[src/rtl/edu_token_row_2_if.sv]
// Handshake and token/flag bus between the row-2 token setup logic and the
// registered row-2 token stage.
interface edu_token_row_2_reg_if #(
  parameter int NUM_AQROW    = 8,
  parameter int AQROWADDR_BW = 3
);
  logic [NUM_AQROW-1:0]    token_set_row_2;
  logic [NUM_AQROW-1:0]    flag_set_row_2;
  logic                    set_valid;
  logic                    set_ready;
  logic                    token_pass;
  logic                    token_clear;
  logic [NUM_AQROW-1:0]    token_row_2;
  logic [NUM_AQROW-1:0]    flag_row_2;
  logic                    token_exist_row_2;
  logic [AQROWADDR_BW-1:0] token_col_row_2;
  logic                    token_done;

  modport master (
    output token_set_row_2, flag_set_row_2, set_valid, token_pass, token_clear,
    input  set_ready, token_row_2, flag_row_2, token_exist_row_2, token_col_row_2, token_done
  );

  modport slave (
    input  token_set_row_2, flag_set_row_2, set_valid, token_pass, token_clear,
    output set_ready, token_row_2, flag_row_2, token_exist_row_2, token_col_row_2, token_done
  );
endinterface

[src/rtl/edu_token_row_2_reg.sv]
// Registered row-2 token stage: loads a token/flag pair, walks the token one
// column per pass while growing the flag region, and pulses done at the end.
module edu_token_row_2_reg #(
  parameter int NUM_AQROW    = 8,
  parameter int AQROWADDR_BW = 3
) (
  input  logic                  clk,
  input  logic                  rst_n,
  edu_token_row_2_reg_if.slave  bus
);
  typedef enum logic [1:0] {IDLE, HOLD, DONE} state_e;

  localparam logic [AQROWADDR_BW-1:0] LAST_COL = AQROWADDR_BW'(NUM_AQROW-1);

  state_e                  state_q, state_d;
  logic [NUM_AQROW-1:0]    token_q, token_d;
  logic [NUM_AQROW-1:0]    flag_q, flag_d;
  logic [AQROWADDR_BW-1:0] col_q, col_d;
  logic                    done_q, done_d;
  logic                    ready_q, ready_d;

  logic [NUM_AQROW-1:0]    low_mask;
  logic [AQROWADDR_BW-1:0] low_idx;
  logic [AQROWADDR_BW-1:0] col_inc;

  // Lowest set bit wins when the load mask is not strictly one-hot.
  always_comb begin
    low_mask = bus.token_set_row_2 & (~bus.token_set_row_2 + NUM_AQROW'(1));
    low_idx  = '0;
    for (int i = NUM_AQROW-1; i >= 0; i--)
      if (bus.token_set_row_2[i]) low_idx = AQROWADDR_BW'(i);
  end

  assign col_inc = col_q + AQROWADDR_BW'(1);

  always_comb begin
    state_d = state_q;
    token_d = token_q;
    flag_d  = flag_q;
    col_d   = col_q;
    done_d  = 1'b0;
    ready_d = ready_q;
    if (bus.token_clear) begin
      state_d = IDLE;
      token_d = '0;
      flag_d  = '0;
      col_d   = '0;
      ready_d = 1'b1;
    end else begin
      unique case (state_q)
        IDLE: begin
          if (bus.set_valid) begin
            token_d = low_mask;
            col_d   = low_idx;
            if (bus.token_set_row_2 != '0) begin
              flag_d  = bus.flag_set_row_2;
              state_d = HOLD;
              ready_d = 1'b0;
            end else begin
              flag_d  = '0;
            end
          end
        end
        HOLD: begin
          if (bus.token_pass) begin
            if (col_q == LAST_COL) begin
              token_d = '0;
              col_d   = '0;
              flag_d  = '1;
              done_d  = 1'b1;
              state_d = DONE;
            end else begin
              token_d = token_q << 1;
              col_d   = col_inc;
              flag_d  = flag_q | (NUM_AQROW'(1) << col_inc);
            end
          end
        end
        DONE: begin
          flag_d  = '0;
          state_d = IDLE;
          ready_d = 1'b1;
        end
        default: begin
          state_d = IDLE;
          ready_d = 1'b1;
        end
      endcase
    end
  end

  always_ff @(posedge clk or negedge rst_n) begin
    if (!rst_n) begin
      state_q <= IDLE;
      token_q <= '0;
      flag_q  <= '0;
      col_q   <= '0;
      done_q  <= 1'b0;
      ready_q <= 1'b1;
    end else begin
      state_q <= state_d;
      token_q <= token_d;
      flag_q  <= flag_d;
      col_q   <= col_d;
      done_q  <= done_d;
      ready_q <= ready_d;
    end
  end

  assign bus.set_ready         = ready_q;
  assign bus.token_row_2       = token_q;
  assign bus.flag_row_2        = flag_q;
  assign bus.token_col_row_2   = col_q;
  assign bus.token_done        = done_q;
  assign bus.token_exist_row_2 = |token_q;
endmodule

[src/flat_wrapper.sv]
// flat-port wrapper written by rule: the top's interface ports become plain ports
module edu_token_row_2_reg_flat 
#(
  parameter int NUM_AQROW    = 8,
  parameter int AQROWADDR_BW = 3
)
  (clk, rst_n, bus_token_set_row_2, bus_flag_set_row_2, bus_set_valid, bus_token_pass, bus_token_clear, bus_set_ready, bus_token_row_2, bus_flag_row_2, bus_token_exist_row_2, bus_token_col_row_2, bus_token_done);
  edu_token_row_2_reg_if #(.NUM_AQROW(NUM_AQROW), .AQROWADDR_BW(AQROWADDR_BW)) bus_i ();
  input  logic clk;
  input  logic rst_n;
  input wire logic [$bits(bus_i.token_set_row_2)-1:0] bus_token_set_row_2;
  input wire logic [$bits(bus_i.flag_set_row_2)-1:0] bus_flag_set_row_2;
  input wire logic [$bits(bus_i.set_valid)-1:0] bus_set_valid;
  input wire logic [$bits(bus_i.token_pass)-1:0] bus_token_pass;
  input wire logic [$bits(bus_i.token_clear)-1:0] bus_token_clear;
  output wire logic [$bits(bus_i.set_ready)-1:0] bus_set_ready;
  output wire logic [$bits(bus_i.token_row_2)-1:0] bus_token_row_2;
  output wire logic [$bits(bus_i.flag_row_2)-1:0] bus_flag_row_2;
  output wire logic [$bits(bus_i.token_exist_row_2)-1:0] bus_token_exist_row_2;
  output wire logic [$bits(bus_i.token_col_row_2)-1:0] bus_token_col_row_2;
  output wire logic [$bits(bus_i.token_done)-1:0] bus_token_done;
  assign bus_i.token_set_row_2 = bus_token_set_row_2;
  assign bus_i.flag_set_row_2 = bus_flag_set_row_2;
  assign bus_i.set_valid = bus_set_valid;
  assign bus_i.token_pass = bus_token_pass;
  assign bus_i.token_clear = bus_token_clear;
  assign bus_set_ready = bus_i.set_ready;
  assign bus_token_row_2 = bus_i.token_row_2;
  assign bus_flag_row_2 = bus_i.flag_row_2;
  assign bus_token_exist_row_2 = bus_i.token_exist_row_2;
  assign bus_token_col_row_2 = bus_i.token_col_row_2;
  assign bus_token_done = bus_i.token_done;
  edu_token_row_2_reg #(.NUM_AQROW(NUM_AQROW), .AQROWADDR_BW(AQROWADDR_BW)) u_core (.clk(clk), .rst_n(rst_n), .bus(bus_i));
endmodule
[config.mk]
export PLATFORM = ihp-sg13g2
export DESIGN_NAME = edu_token_row_2_reg_flat
export DESIGN_NICKNAME = d
export VERILOG_FILES = /design/src/rtl/edu_token_row_2_if.sv /design/src/rtl/edu_token_row_2_reg.sv /design/src/flat_wrapper.sv
export SDC_FILE = /design/constraint.sdc
export NUM_CORES = 1
export LEC_CHECK = 0
export BUFFER_PORTS_ARGS = -buffer_cell sg13g2_buf_2
export CAP_MARGIN = 0
export CORE_MARGIN = 20
export CORE_UTILIZATION = 56
export DETAILED_ROUTE_END_ITERATION = 6
export MAX_ROUTING_LAYER = Metal4
export PLACE_DENSITY_LB_ADDON = 0.25
export SYNTH_ARGS = -nofsm -noshare
export SYNTH_HDL_FRONTEND = slang
export SYNTH_SLANG_ARGS = --single-unit
[constraint.sdc]
create_clock -name clk -period 2.84 [get_ports clk]
set_input_delay 0.142 -clock clk [delete_from_list [all_inputs] [get_ports clk]]
set_output_delay 0.142 -clock clk [all_outputs]
set_load 0.05 [all_outputs]
Word level (Yosys, flattened, before mapping) --
Cells that the tools add are included.
Storage, ports and cells: register bits 23, bits of input ports 21, output and inout bits 22, word-level logic and storage cells 67
Cells by class: $add $sub $neg 2, eq/ne operators 8, shift operators 1, mux-type cells 38, bitwise gates (word level) 3, reductions and logical operators 9
Operators with widths (count):
- 2-to-1 mux 8 bit | 9
- 2-to-1 mux 3 bit | 12
- case mux 8 bit (3 select lines) | 1
- case mux 8 bit (2 select lines) | 1
- 2-to-1 mux 2 bit | 5
- AND reduction 3 bit | 3
- adder 8 x 1 -> 8 bit (second input constant) | 1
- AND 8 bit | 1
- NOT 8 bit | 1
- bitwise OR 8 bit | 1
- nonzero test 8 bit | 1
- OR reduction 8 bit | 1
- << shifter 1 x 3 -> 8 bit (first input constant) | 1
- 2-to-1 mux 1 bit | 7
- inequality test 3 x 2 -> 1 bit (second input constant) | 2
- inequality test 3 bit (second input constant) | 2
- case mux 3 bit (2 select lines) | 1
- case mux 2 bit (2 select lines) | 1
- AND reduction 4 bit | 1
- nonzero test 4 bit | 1
- adder 3 x 1 -> 3 bit (second input constant) | 1
- == test 3 bit (second input constant) | 1
- nonzero test 3 bit | 1
- == test 2 x 1 -> 1 bit (second input constant) | 1
- other kinds (4) | 4

Depth between registers and ports, before layout --
Gate-level depths: netlist of run 1.
depth after elaboration 11, depth in mapped cells 6, depth with buffers taken out 5

Least setup slack after synthesis of run 1 --
OpenSTA, ideal clock, no wires.
path kind register to register, start point reg u_core.col_q[1], in the netlist u_core.bus.token_col_row_2[1], end point reg u_core.token_q[6], in the netlist u_core.bus.token_row_2[6], arrival time 941 ps, required time 2713 ps, slack 1773 ps, stages on the path, launching flop included 7, buffers on the path 1, period minus slack after synthesis 1067 ps, cell sequence dfrbpq_1 buf_8 and2_1 and2_1 nor2_2 a221oi_1 a21oi_1
Between the ends: longest elaborated chain between the ends 5
RTL lines:
- start: declaration | line edu_token_row_2_reg.sv:18 | logic [AQROWADDR_BW-1:0] col_q, col_d;
- start signal: assignment | line edu_token_row_2_reg.sv:104 | col_q <= col_d;
- == test 3 bit | line edu_token_row_2_reg.sv:66 | if (col_q == LAST_COL) begin
- 2-to-1 mux 8 bit | line edu_token_row_2_reg.sv:66
- 2-to-1 mux 8 bit | line edu_token_row_2_reg.sv:65 | if (bus.token_pass) begin
- case mux 8 bit (2 select lines) | line edu_token_row_2_reg.sv:50 | unique case (state_q)
- 2-to-1 mux 8 bit | line edu_token_row_2_reg.sv:43 | if (bus.token_clear) begin
- end signal: assignment | line edu_token_row_2_reg.sv:102 | token_q <= token_d;
- end: declaration | line edu_token_row_2_reg.sv:16 | logic [NUM_AQROW-1:0] token_q, token_d;
Every way passes these cells. The select of a mux whose other input is x is not followed. A chain may end at the register's enable or synchronous reset.

Worst setup path after layout of run 1 --
start point reg u_core.state_q[0], end point reg u_core.token_q[2], in the netlist u_core.bus.token_row_2[2]
Between the ends: longest elaborated chain between the ends 3
RTL lines:
- start: declaration | line edu_token_row_2_reg.sv:15 | state_e state_q, state_d;
- start signal: assignment | line edu_token_row_2_reg.sv:101 | state_q <= state_d;
- == test 2 x 1 -> 1 bit or logical NOT 2 bit (tied branches) | line edu_token_row_2_reg.sv:50
- inequality test 3 bit (no line), or another cell as far along
- AND reduction 3 bit (no line) or 2-to-1 mux 8 bit (tied branches)
Several ways; a longest one is shown, not always the timed one.

==> flow_summary.toml, run 1 <==
[sta]
finalClockSkew_ns = 0.0142
grt_setup_unrepaired = "no"
slew_viol_final = 0
drv_fanout = 0
slew_headroom_pct = 90.8
setup_viol = 0
final.min_clock_period_ns = 1.27
tightest_slew_ns = 0.230
finalHoldViolations = 0
fin_crit_sh_pct = 44.6
max_freq_mhz = 789
tns_ns = 0

[global_route]
grt_pass1_vias = 1325
track_usage_pct = 9.55
grt_overflow_total = 0
grt_pass1_wl_um = 8370
antenna_found_initial = 0
grt_max_degree = 9

[worst_setup_path]
end_kind = "flip-flop"
critPathArrivalTime_ns = 1.34
rrSetupSlack_ns = 1.57
rr_worst_depth = 6
timing.rr.end = "u_core.bus.token_row_2[2]"
crit_type = "reg2reg"
critPathRequiredTime_ns = 2.91
worst_setup_path_start_kind = "flip-flop"
r2r_start = "u_core.state_q[0]"
crit_fanout = 8

[run_status]
status = "finished clean"

[placement]
dpl.hpwl_um = 4200
finalWeightedCongestion = 0.634
port_buffers = 42
dp_cells = 197

[worst_hold_path]
hold_depth = 3
min_to = "u_core.state_q[1]"
hp-start = "bus_token_pass"
min_path_type = "in2reg"

[yosys]
netlist_instances = 153
yosys.cell_count.top_type = "dfrbpq_1"
synth_ff_type = "dfrbpq_1"
synth_area_leaders = "dfrbpq_1 47%, a22oi_1 7.3%, o21ai_1 4.9%, nand2_1 4.6%, a21oi_1 4.2%"
netlist_area_sq_um = 2390
synth_top_area_share_pct = 47.2
syn-mean-instance-area_sq_um = 15.6
ys_seq_area_share_pct = 47.2
netlist_top_cells_count = "23 x dfrbpq_1, 16 x a22oi_1, 15 x nand2_1"
ys_ff_latch = 23
syn_nets = 174
synth.largest_area_cell = "dfrbpq_1"
ys_types = 33
yosys_warnings = 1

[route]
drcViolationCount = 0
firstDrtPassIters = 4
viasPerCell = 6.27
ant_nets = 0
routedWlPerCell_um = 25.8
vias = 1272
wl_um = 5230
drt_iter0_drc = 103

[floorplanning]
initial_core_util_pct = 60.9
chipHeight_um = 105
fp.dieArea_sq_um = 11100
rows = 16
taps = 0
fp.dieW_um = 105
ioPinCount = 43
core_sq_um = 3920

[power_and_ir_drop]
pwr-share-comb_pct = 19.1
p_clk_share_pct = 14.6
power_switching_mw = 0.170
internal_power_mw = 0.543
pwr-share-seq_pct = 66.2
vdd_drop_max_mv = 2.06
p_leak_nw = 81.2
switching_share_pct = 23.9
p_per_area_nw_per_um2 = 255

[clock_tree]
clock_sinks = 23
htreeDepth = 2
cts_buffers = 5
ctsResizeCount = 0
cts.clk_slew.worst_paths_ns = 0.08
cts_buffer_depth = 2
ctsHoldBuffers = 0
cts_setup_buffers = 0
cts_tree = "built"
root_buffer = "buf_2"
clock_latency_ns = 0.20

[layout]
layout.cells.non_filler = 203
antenna_cells = 0
drive_gt1_share_pct = 28.1
syn2layout_area_growth_pct = 17.2
fin_nets = 225

[run]
max_cap_viol_count = 0
## critical path, stage by stage (launching register included)
cell      delay, ns
dfrbpq_1       0.27
mux2_1         0.20
a21oi_2        0.14
buf_1          0.20
buf_1          0.19
nand2_1        0.10
o21ai_1        0.06
## flip-flops by register name, summed over array words and instances (netlist names)
| name | cells |
|---|---|
| u_core.bus.flag_row_2 | 8 |
| u_core.bus.set_ready | 1 |
| u_core.bus.token_row_2 | 8 |
| u_core.bus.token_col_row_2 | 3 |
| u_core.bus.token_done | 1 |
| u_core.state_q | 2 |
## placed cells by master (no fill, tap or decap), drive strengths merged
cell	count
xnor2	2
a22oi	16
xor2	1
buf	56
dfrbpq	23
or2	1
mux2	2
or3	1
nand2b	2
and4	1
nand4	1
inv	13
or4	1
nand3	2
and2	7
a21o	3
nor3	8
nor2	14
nand2	16
nor4	4
a221oi	1
nor2b	3
a21oi	12
o21ai	13
## layer usage
metal   GRT usage (%)  wire length [um]  up-vias
Metal1              -                 -      656
Metal2           17.2              2740      584
Metal3           10.9              2370       32
Metal4         0.0448               117        0
Metal5              -                 0        -
## layout make-up
type	count	area, sq um
clock inverters	1	5.44
multi-input cells	111	1110
repair buffers	51	446
fillers	211	1120
clock buffers	5	45.4
inverters	12	65.3
flip-flops and latches	23	1130
## worst max path at each step
| stage | startpoint | endpoint | slack [ns] | cells past startpoint |
|---|---|---|---|---|
| after floorplan | u_core.bus.token_col_row_2[1] | u_core.bus.token_row_2[6] | 1.77 | 6 |
| after global placement | u_core.state_q[0] | u_core.bus.token_row_2[6] | 1.67 | 6 |
| after detailed placement | u_core.state_q[0] | u_core.bus.token_row_2[1] | 1.61 | 6 |
| after CTS | u_core.state_q[0] | u_core.bus.token_row_2[2] | 1.59 | 6 |
| after global routing | u_core.state_q[0] | u_core.bus.token_row_2[2] | 1.49 | 6 |
| final | u_core.state_q[0] | u_core.bus.token_row_2[2] | 1.57 | 6 |
## power by group through the flow
stage          Sequential [mW]  Clock (mW)  Combinational, mW
2_1_floorplan            0.511           0             0.0614
3_3_place_gp             0.480           0              0.134
3_5_place_dp             0.481           0              0.137
4_1_cts                  0.473       0.107              0.137
5_1_grt                  0.473       0.119              0.148
6_report                 0.472       0.105              0.137
## stage by stage
step	instance area (sq um)	worst slack (ns)	power [mW]	hold WS [ns]	util [%]
2_1_floorplan	2390	1.77	0.572	0.239	-
3_3_place_gp	2750	1.67	0.615	0.274	70.1
3_5_place_dp	2750	1.61	0.618	0.278	70.1
4_1_cts	2800	1.59	0.717	0.126	71.4
5_1_grt	2800	1.49	0.741	0.114	71.4
6_report	2800	1.57	0.714	0.138	71.4
## cell families after synthesis
logic type             after synthesis  share of synthesized area (%)
AO/OA/AOI/OAI                       45                           19.2
buffers and inverters               19                           6.38
flip-flops                          23                           47.2
multiplexers                         2                           1.52
AND/OR/NAND/NOR                     61                           23.9
XOR/XNOR                             3                           1.82
Note: power is estimated with default switching activity, not from simulation.
==> run 2, diff against run 1 <==
--- a/config.mk
+++ b/config.mk
@@ -8,7 +8,7 @@
 export BUFFER_PORTS_ARGS = -buffer_cell sg13g2_buf_2
 export CAP_MARGIN = 0
 export CORE_MARGIN = 20
-export CORE_UTILIZATION = 56
+export CORE_UTILIZATION = 47
 export DETAILED_ROUTE_END_ITERATION = 6
 export MAX_ROUTING_LAYER = Metal4
 export PLACE_DENSITY_LB_ADDON = 0.25
==> constraint.sdc (replaced) <==
create_clock -name clk -period 1.1 [get_ports clk]
set_input_delay 0.055 -clock clk [delete_from_list [all_inputs] [get_ports clk]]
set_output_delay 0.055 -clock clk [all_outputs]
set_load 0.05 [all_outputs]
==> run 2 against run 1 <==
  * Worst setup slack got worse by 1.5 ns
  * Cell count rose by 2.5%
  * Hold slack got worse by 0.077 ns
  * Sequential cell count did not move
  * First-iteration DRC count fell by 20%
==> flow_summary.toml, run 2 (same netlist as run 1, synthesis figures left out) <==
[placement]
pre_cts_ws_ns = 0.0398
dp_cells = 201
port_buffers = 42
dpl.hpwl_um = 4210
finalWeightedCongestion = 0.620

[global_route]
antenna_found_initial = 0
grt_max_degree = 9
grt_pass1_vias = 1348
track_usage_pct = 8.45
grt_overflow_total = 0
grt_pass1_wl_um = 8380

[layout]
final_common_cell = "buf_2"
layout.cells.non_filler = 208
fillers = 287
layout_common_cells = "45 x buf_2, 22 x dfrbpq_1, 16 x a22oi_1"
fin_nets = 230
antenna_cells = 0
post-route-util_pct = 59.5
drive_gt1_share_pct = 30.3
syn2layout_area_growth_pct = 20.4

[power_and_ir_drop]
p_leak_nw = 133
p_per_area_nw_per_um2 = 678
vdd_drop_max_mv = 6.94

[floorplanning]
ioPinCount = 43
chipHeight_um = 111
fp.dieW_um = 111
rows = 18
core_sq_um = 4830
taps = 0
initial_core_util_pct = 49.4
fp.dieArea_sq_um = 12400

[sta]
setup_slack_ns = 0.0648
tightest_slew_ns = 0.244
fin_crit_sh_pct = 94.1
finalClockSkew_ns = 0.00497
finalHoldViolations = 0
slew_headroom_pct = 90.3
final.min_clock_period_ns = 1.04
setup_viol = 0
tns_ns = 0
max_freq_mhz = 966
hold_slack_ns = 0.0614
slew_viol_final = 0
drv_fanout = 0

[clock_tree]
cts_buffers = 5
htreeDepth = 2
cts_buffer_depth = 2
cts_tree = "built"
clock_latency_ns = 0.19
clock_sinks = 23
cts.clk_slew.worst_paths_ns = 0.05
root_buffer = "buf_4"

[route]
ant_nets = 0
wl_metal3_um = 2150
drcViolationCount = 0
wl_um = 5410
drt_iter0_drc = 82
firstDrtPassIters = 4
viasPerCell = 6.19
routedWlPerCell_um = 26.0
route.metal4.wl_um = 90
vias = 1288
wl_metal2_um = 3180

[worst_setup_path]
crit_slowest_cell = "dfrbpq_1"
cp_top_family = "simple AND/OR/NAND/NOR gates"
crit_fanout = 8
critPathArrivalTime_ns = 1.09
crit_start = "u_core.state_q[1]"
crit_type = "reg2reg"
r2r_start = "u_core.state_q[1]"
path_cells = "buf_1, nor2b_2, nand2_2, nor2_2, a22oi_1, o21ai_1"
end_kind = "flip-flop"
worst_setup_path_start_kind = "flip-flop"
slowest_delay_ns = 0.19
crit_buf_inv = 1
critPathRequiredTime_ns = 1.16

[run_status]
status = "finished clean"

[worst_hold_path]
hp-start = "bus_flag_set_row_2[1]"
min_path_type = "in2reg"

[run]
max_cap_viol_count = 0
run 2: stage by stage:
step | total power [mW] | area, sq um
after floorplan | 1.48 | 2390
after global placement | 1.59 | 2780
after detailed placement | 1.60 | 2780
after CTS | 1.95 | 2860
after global routing | 2.01 | 2880
final | 1.95 | 2880
run 2: per-layer routing:
metal   vias to the layer above  part of all wire (%)  global-route usage (%)
Metal5                        -                     0                       -
Metal4                        0                   1.7                       0
Metal3                       21                    40                    8.64
Metal2                      601                    59                    16.6
Metal1                      666                     -                       -
run 2: timing repair:
action                                  in CTS  in global routing
endpoints found under the setup margin       0                  9
setup buffers                                0                  1
hold buffers                                 0                  0
gates resized for setup                      0                  4
run 2: power breakdown:
| part | switching, mW | internal [mW] | total, mW |
|---|---|---|---|
| combinational | 0.238 | 0.123 | 0.361 |
| sequential | 0.0291 | 1.20 | 1.23 |
| clock | 0.191 | 0.171 | 0.362 |
| total | 0.458 | 1.49 | 1.95 |
run 2: worst reg2reg max path: cells and delay by family (launching register included):
| family | cells | stage delay (ns) |
|---|---|---|
| AO/OA/AOI/OAI | 2 | 0.22 |
| buffers and inverters | 1 | 0.12 |
| flip-flops | 1 | 0.19 |
| AND/OR/NAND/NOR | 3 | 0.39 |
run 2: path summary, 6_finish.rpt:
path,endpoint,slack (ns),cells past startpoint
max in group asynchronous,u_core.bus.flag_row_2[5],0.67,2
hold reg to reg,u_core.bus.flag_row_2[3],0.29,2
min in group asynchronous,u_core.state_q[0],0.11,1
hold / removal,u_core.bus.flag_row_2[1],0.06,3
setup / recovery,u_core.bus.token_row_2[4],0.06,6
setup reg to reg,u_core.bus.token_row_2[4],0.06,6
run 2: cell type report:
cell class / instances / area, sq um / share of cell area (%)
sequential: 23 / 1130 / 39.2
multi-input combinational: 111 / 1120 / 38.8
timing repair buffer: 56 / 488 / 17.0
clock buffer: 5 / 72.6 / 2.52
inverter: 12 / 65.3 / 2.27
clock inverter: 1 / 5.44 / 0.189
==> run 3, diff against run 2 <==
--- a/config.mk
+++ b/config.mk
@@ -5,10 +5,12 @@
 export SDC_FILE = /design/constraint.sdc
 export NUM_CORES = 1
 export LEC_CHECK = 0
+export ABC_AREA = 1
 export BUFFER_PORTS_ARGS = -buffer_cell sg13g2_buf_2
 export CAP_MARGIN = 0
+export CORE_ASPECT_RATIO = 1.4
 export CORE_MARGIN = 20
-export CORE_UTILIZATION = 47
+export CORE_UTILIZATION = 49
 export DETAILED_ROUTE_END_ITERATION = 6
 export MAX_ROUTING_LAYER = Metal4
 export PLACE_DENSITY_LB_ADDON = 0.25
==> run 3 against run 2 <==
  * Hold slack got worse by 0.020 ns
  * Sequential power grew 41%
  * Sequential share of layout area down 4.4 points
  * Sequential cell count is the same
  * Clock skew increased by 0.0021 ns
  * Critical path type unchanged
==> flow_summary.toml, run 3 <==
[run_status]
status = "finished clean"

[worst_setup_path]
critPathArrivalTime_ns = 1.05
worst_setup_path_start_kind = "flip-flop"
r2r_start = "u_core.state_q[0]"
cp_top_family = "simple AND/OR/NAND/NOR gates"
rr_worst_depth = 8
crit_start = "u_core.state_q[0]"
critPathRequiredTime_ns = 1.17
path_cells = "inv_1, nor2_1, nand3_1, nand3_1, buf_1, buf_1, nand2_1, nand2_1"
slowest_delay_ns = 0.21
crit_slowest_cell = "dfrbpq_2"
path_depth = 8
crit_buf_inv = 3
crit_fanout = 5
crit_type = "reg2reg"
end_kind = "flip-flop"

[power_and_ir_drop]
p_leak_nw = 134
vdd_drop_max_mv = 22.2
p_per_area_nw_per_um2 = 1140
p_total_mw = 3.72

[placement]
dp_cells = 265
dpl.hpwl_um = 4620
port_buffers = 42
finalWeightedCongestion = 0.639

[global_route]
antenna_found_initial = 0
use_metal3_pct = 8.43
grt_pass1_vias = 1474
use_metal4_pct = 0
grt_pass1_wl_um = 9030
track_usage_pct = 8.67
use_metal2_pct = 17.7
grt_overflow_total = 0
busiest_layer = "Metal2"
grt_max_degree = 9

[sta]
fin_crit_sh_pct = 89.4
tns_ns = 0
tightest_slew_ns = 0.245
slew_viol_final = 0
grt_setup_unrepaired = "no"
max_freq_mhz = 1020
hold_slack_ns = 0.0414
drv_fanout = 0
finalHoldViolations = 0
slew_headroom_pct = 90.2
final.min_clock_period_ns = 0.983
setup_viol = 0
finalClockSkew_ns = 0.00711

[yosys]
synth_mux_area_share_pct = 0
synth_comb_area_leader = "simple AND/OR/NAND/NOR gates"
netlist_top_cells_count = "44 x nor2_1, 41 x nand2_1, 23 x dfrbpq_1"
netlist_instances = 216
yosys.area_share.simple_pct = 40.9
ys_seq_area_share_pct = 40.5
synth_top_area_share_pct = 40.5
synth_compound_area_share_pct = 7.83
ys_ff_latch = 23
yosys.cell_count.top_type = "nor2_1"
ys_types = 23
syn_nets = 237
synth.largest_area_cell = "dfrbpq_1"
synth_ff_type = "dfrbpq_1"
yosys_warnings = 1
syn-mean-instance-area_sq_um = 12.9
synthXorXnorAreaFrac_pct = 0.522
synth_area_leaders = "dfrbpq_1 41%, nor2_1 11%, nand2_1 11%, a21oi_1 6.5%, nand3_1 6.2%"
netlist_area_sq_um = 2780

[route]
wl_um = 5700
ant_nets = 0
vias = 1519
routedWlPerCell_um = 20.5
viasPerCell = 5.46
route.metal4.wl_um = 175
drt_iter0_drc = 73
wl_metal2_um = 3240
drcViolationCount = 0
wl_metal3_um = 2290
firstDrtPassIters = 4

[clock_tree]
cts.clk_slew.worst_paths_ns = 0.05
cts_buffers = 5
cts_tree = "built"
htreeDepth = 2
clock_sinks = 23
root_buffer = "buf_4"
cts_buffer_depth = 2
clock_latency_ns = 0.19

[worst_hold_path]
hp-start = "bus_flag_set_row_2[4]"
min_path_type = "in2reg"
hold_depth = 3

[floorplanning]
fp.dieW_um = 104
initial_core_util_pct = 52.8
core_sq_um = 5270
rows = 22
ioPinCount = 43
chipHeight_um = 129
taps = 0
fp.dieArea_sq_um = 13400

[layout]
post-route-util_pct = 61.7
layout_common_cells = "44 x nor2_1, 44 x buf_2, 41 x nand2_1"
syn2layout_area_growth_pct = 17.0
drive_gt1_share_pct = 23.7
fillers = 324
layout.cells.non_filler = 278
antenna_cells = 0
fin_nets = 298

[run]
max_cap_viol_count = 0
-- run 3: worst reg2reg max path: stages (launching register included) --
cell      delay (ns)
dfrbpq_2        0.21
inv_1           0.05
nor2_1          0.08
nand3_1         0.14
nand3_1         0.10
buf_1           0.10
buf_1           0.09
nand2_1         0.06
nand2_1         0.04
-- run 3: layer usage --
layer,vias to the layer above,part of all wire (%)
Metal1,823,-
Metal4,0,3.1
Metal5,-,0
Metal3,28,40
Metal2,668,57
-- run 3: repair_timing --
item                                    in CTS  in global routing
hold buffers                                 0                  0
endpoints found under the setup margin       0                 19
setup buffers                                0                  6
gates resized for setup                      0                  3
-- run 3: path summary, 6_finish.rpt --
kind / slack (ns) / to
setup / recovery: 0.12 / u_core.bus.token_col_row_2[0]
hold / removal: 0.04 / u_core.bus.flag_row_2[4]
setup reg to reg: 0.12 / u_core.bus.token_col_row_2[0]
hold reg to reg: 0.29 / u_core.bus.set_ready
max in group asynchronous: 0.69 / u_core.bus.token_row_2[4]
min in group asynchronous: 0.09 / u_core.bus.flag_row_2[7]
-- run 3: power breakdown --
| group | internal (mW) | switching [mW] | total (mW) |
|---|---|---|---|
| clock network | 0.191 | 0.181 | 0.372 |
| logic | 0.529 | 1.09 | 1.62 |
| registers | 1.57 | 0.159 | 1.73 |
-- run 3: through the flow --
step / worst slack (ns) / cell area [sq um]
after global routing: 0.00523 / 3250
final: 0.117 / 3250
after global placement: 0.0778 / 3110
after floorplan: 0.00616 / 2780
after CTS: 0.00653 / 3200
after detailed placement: 0.0395 / 3110
-- run 3: area by class of cell --
cell class / instances / area, sq um / share of cell area [%]
multi-input combinational: 163 / 1370 / 42.1
sequential: 23 / 1130 / 34.8
timing repair buffer: 60 / 523 / 16.1
inverter: 24 / 138 / 4.24
clock buffer: 7 / 87.1 / 2.68
clock inverter: 1 / 5.44 / 0.167
-- run 3: cell families after synthesis --
logic type / after synthesis
AOI/OAI and AO/OA: 24
xor gates and xnor gates: 1
buffers and inverters: 30
DFF: 23
and+or+nand+nor: 138
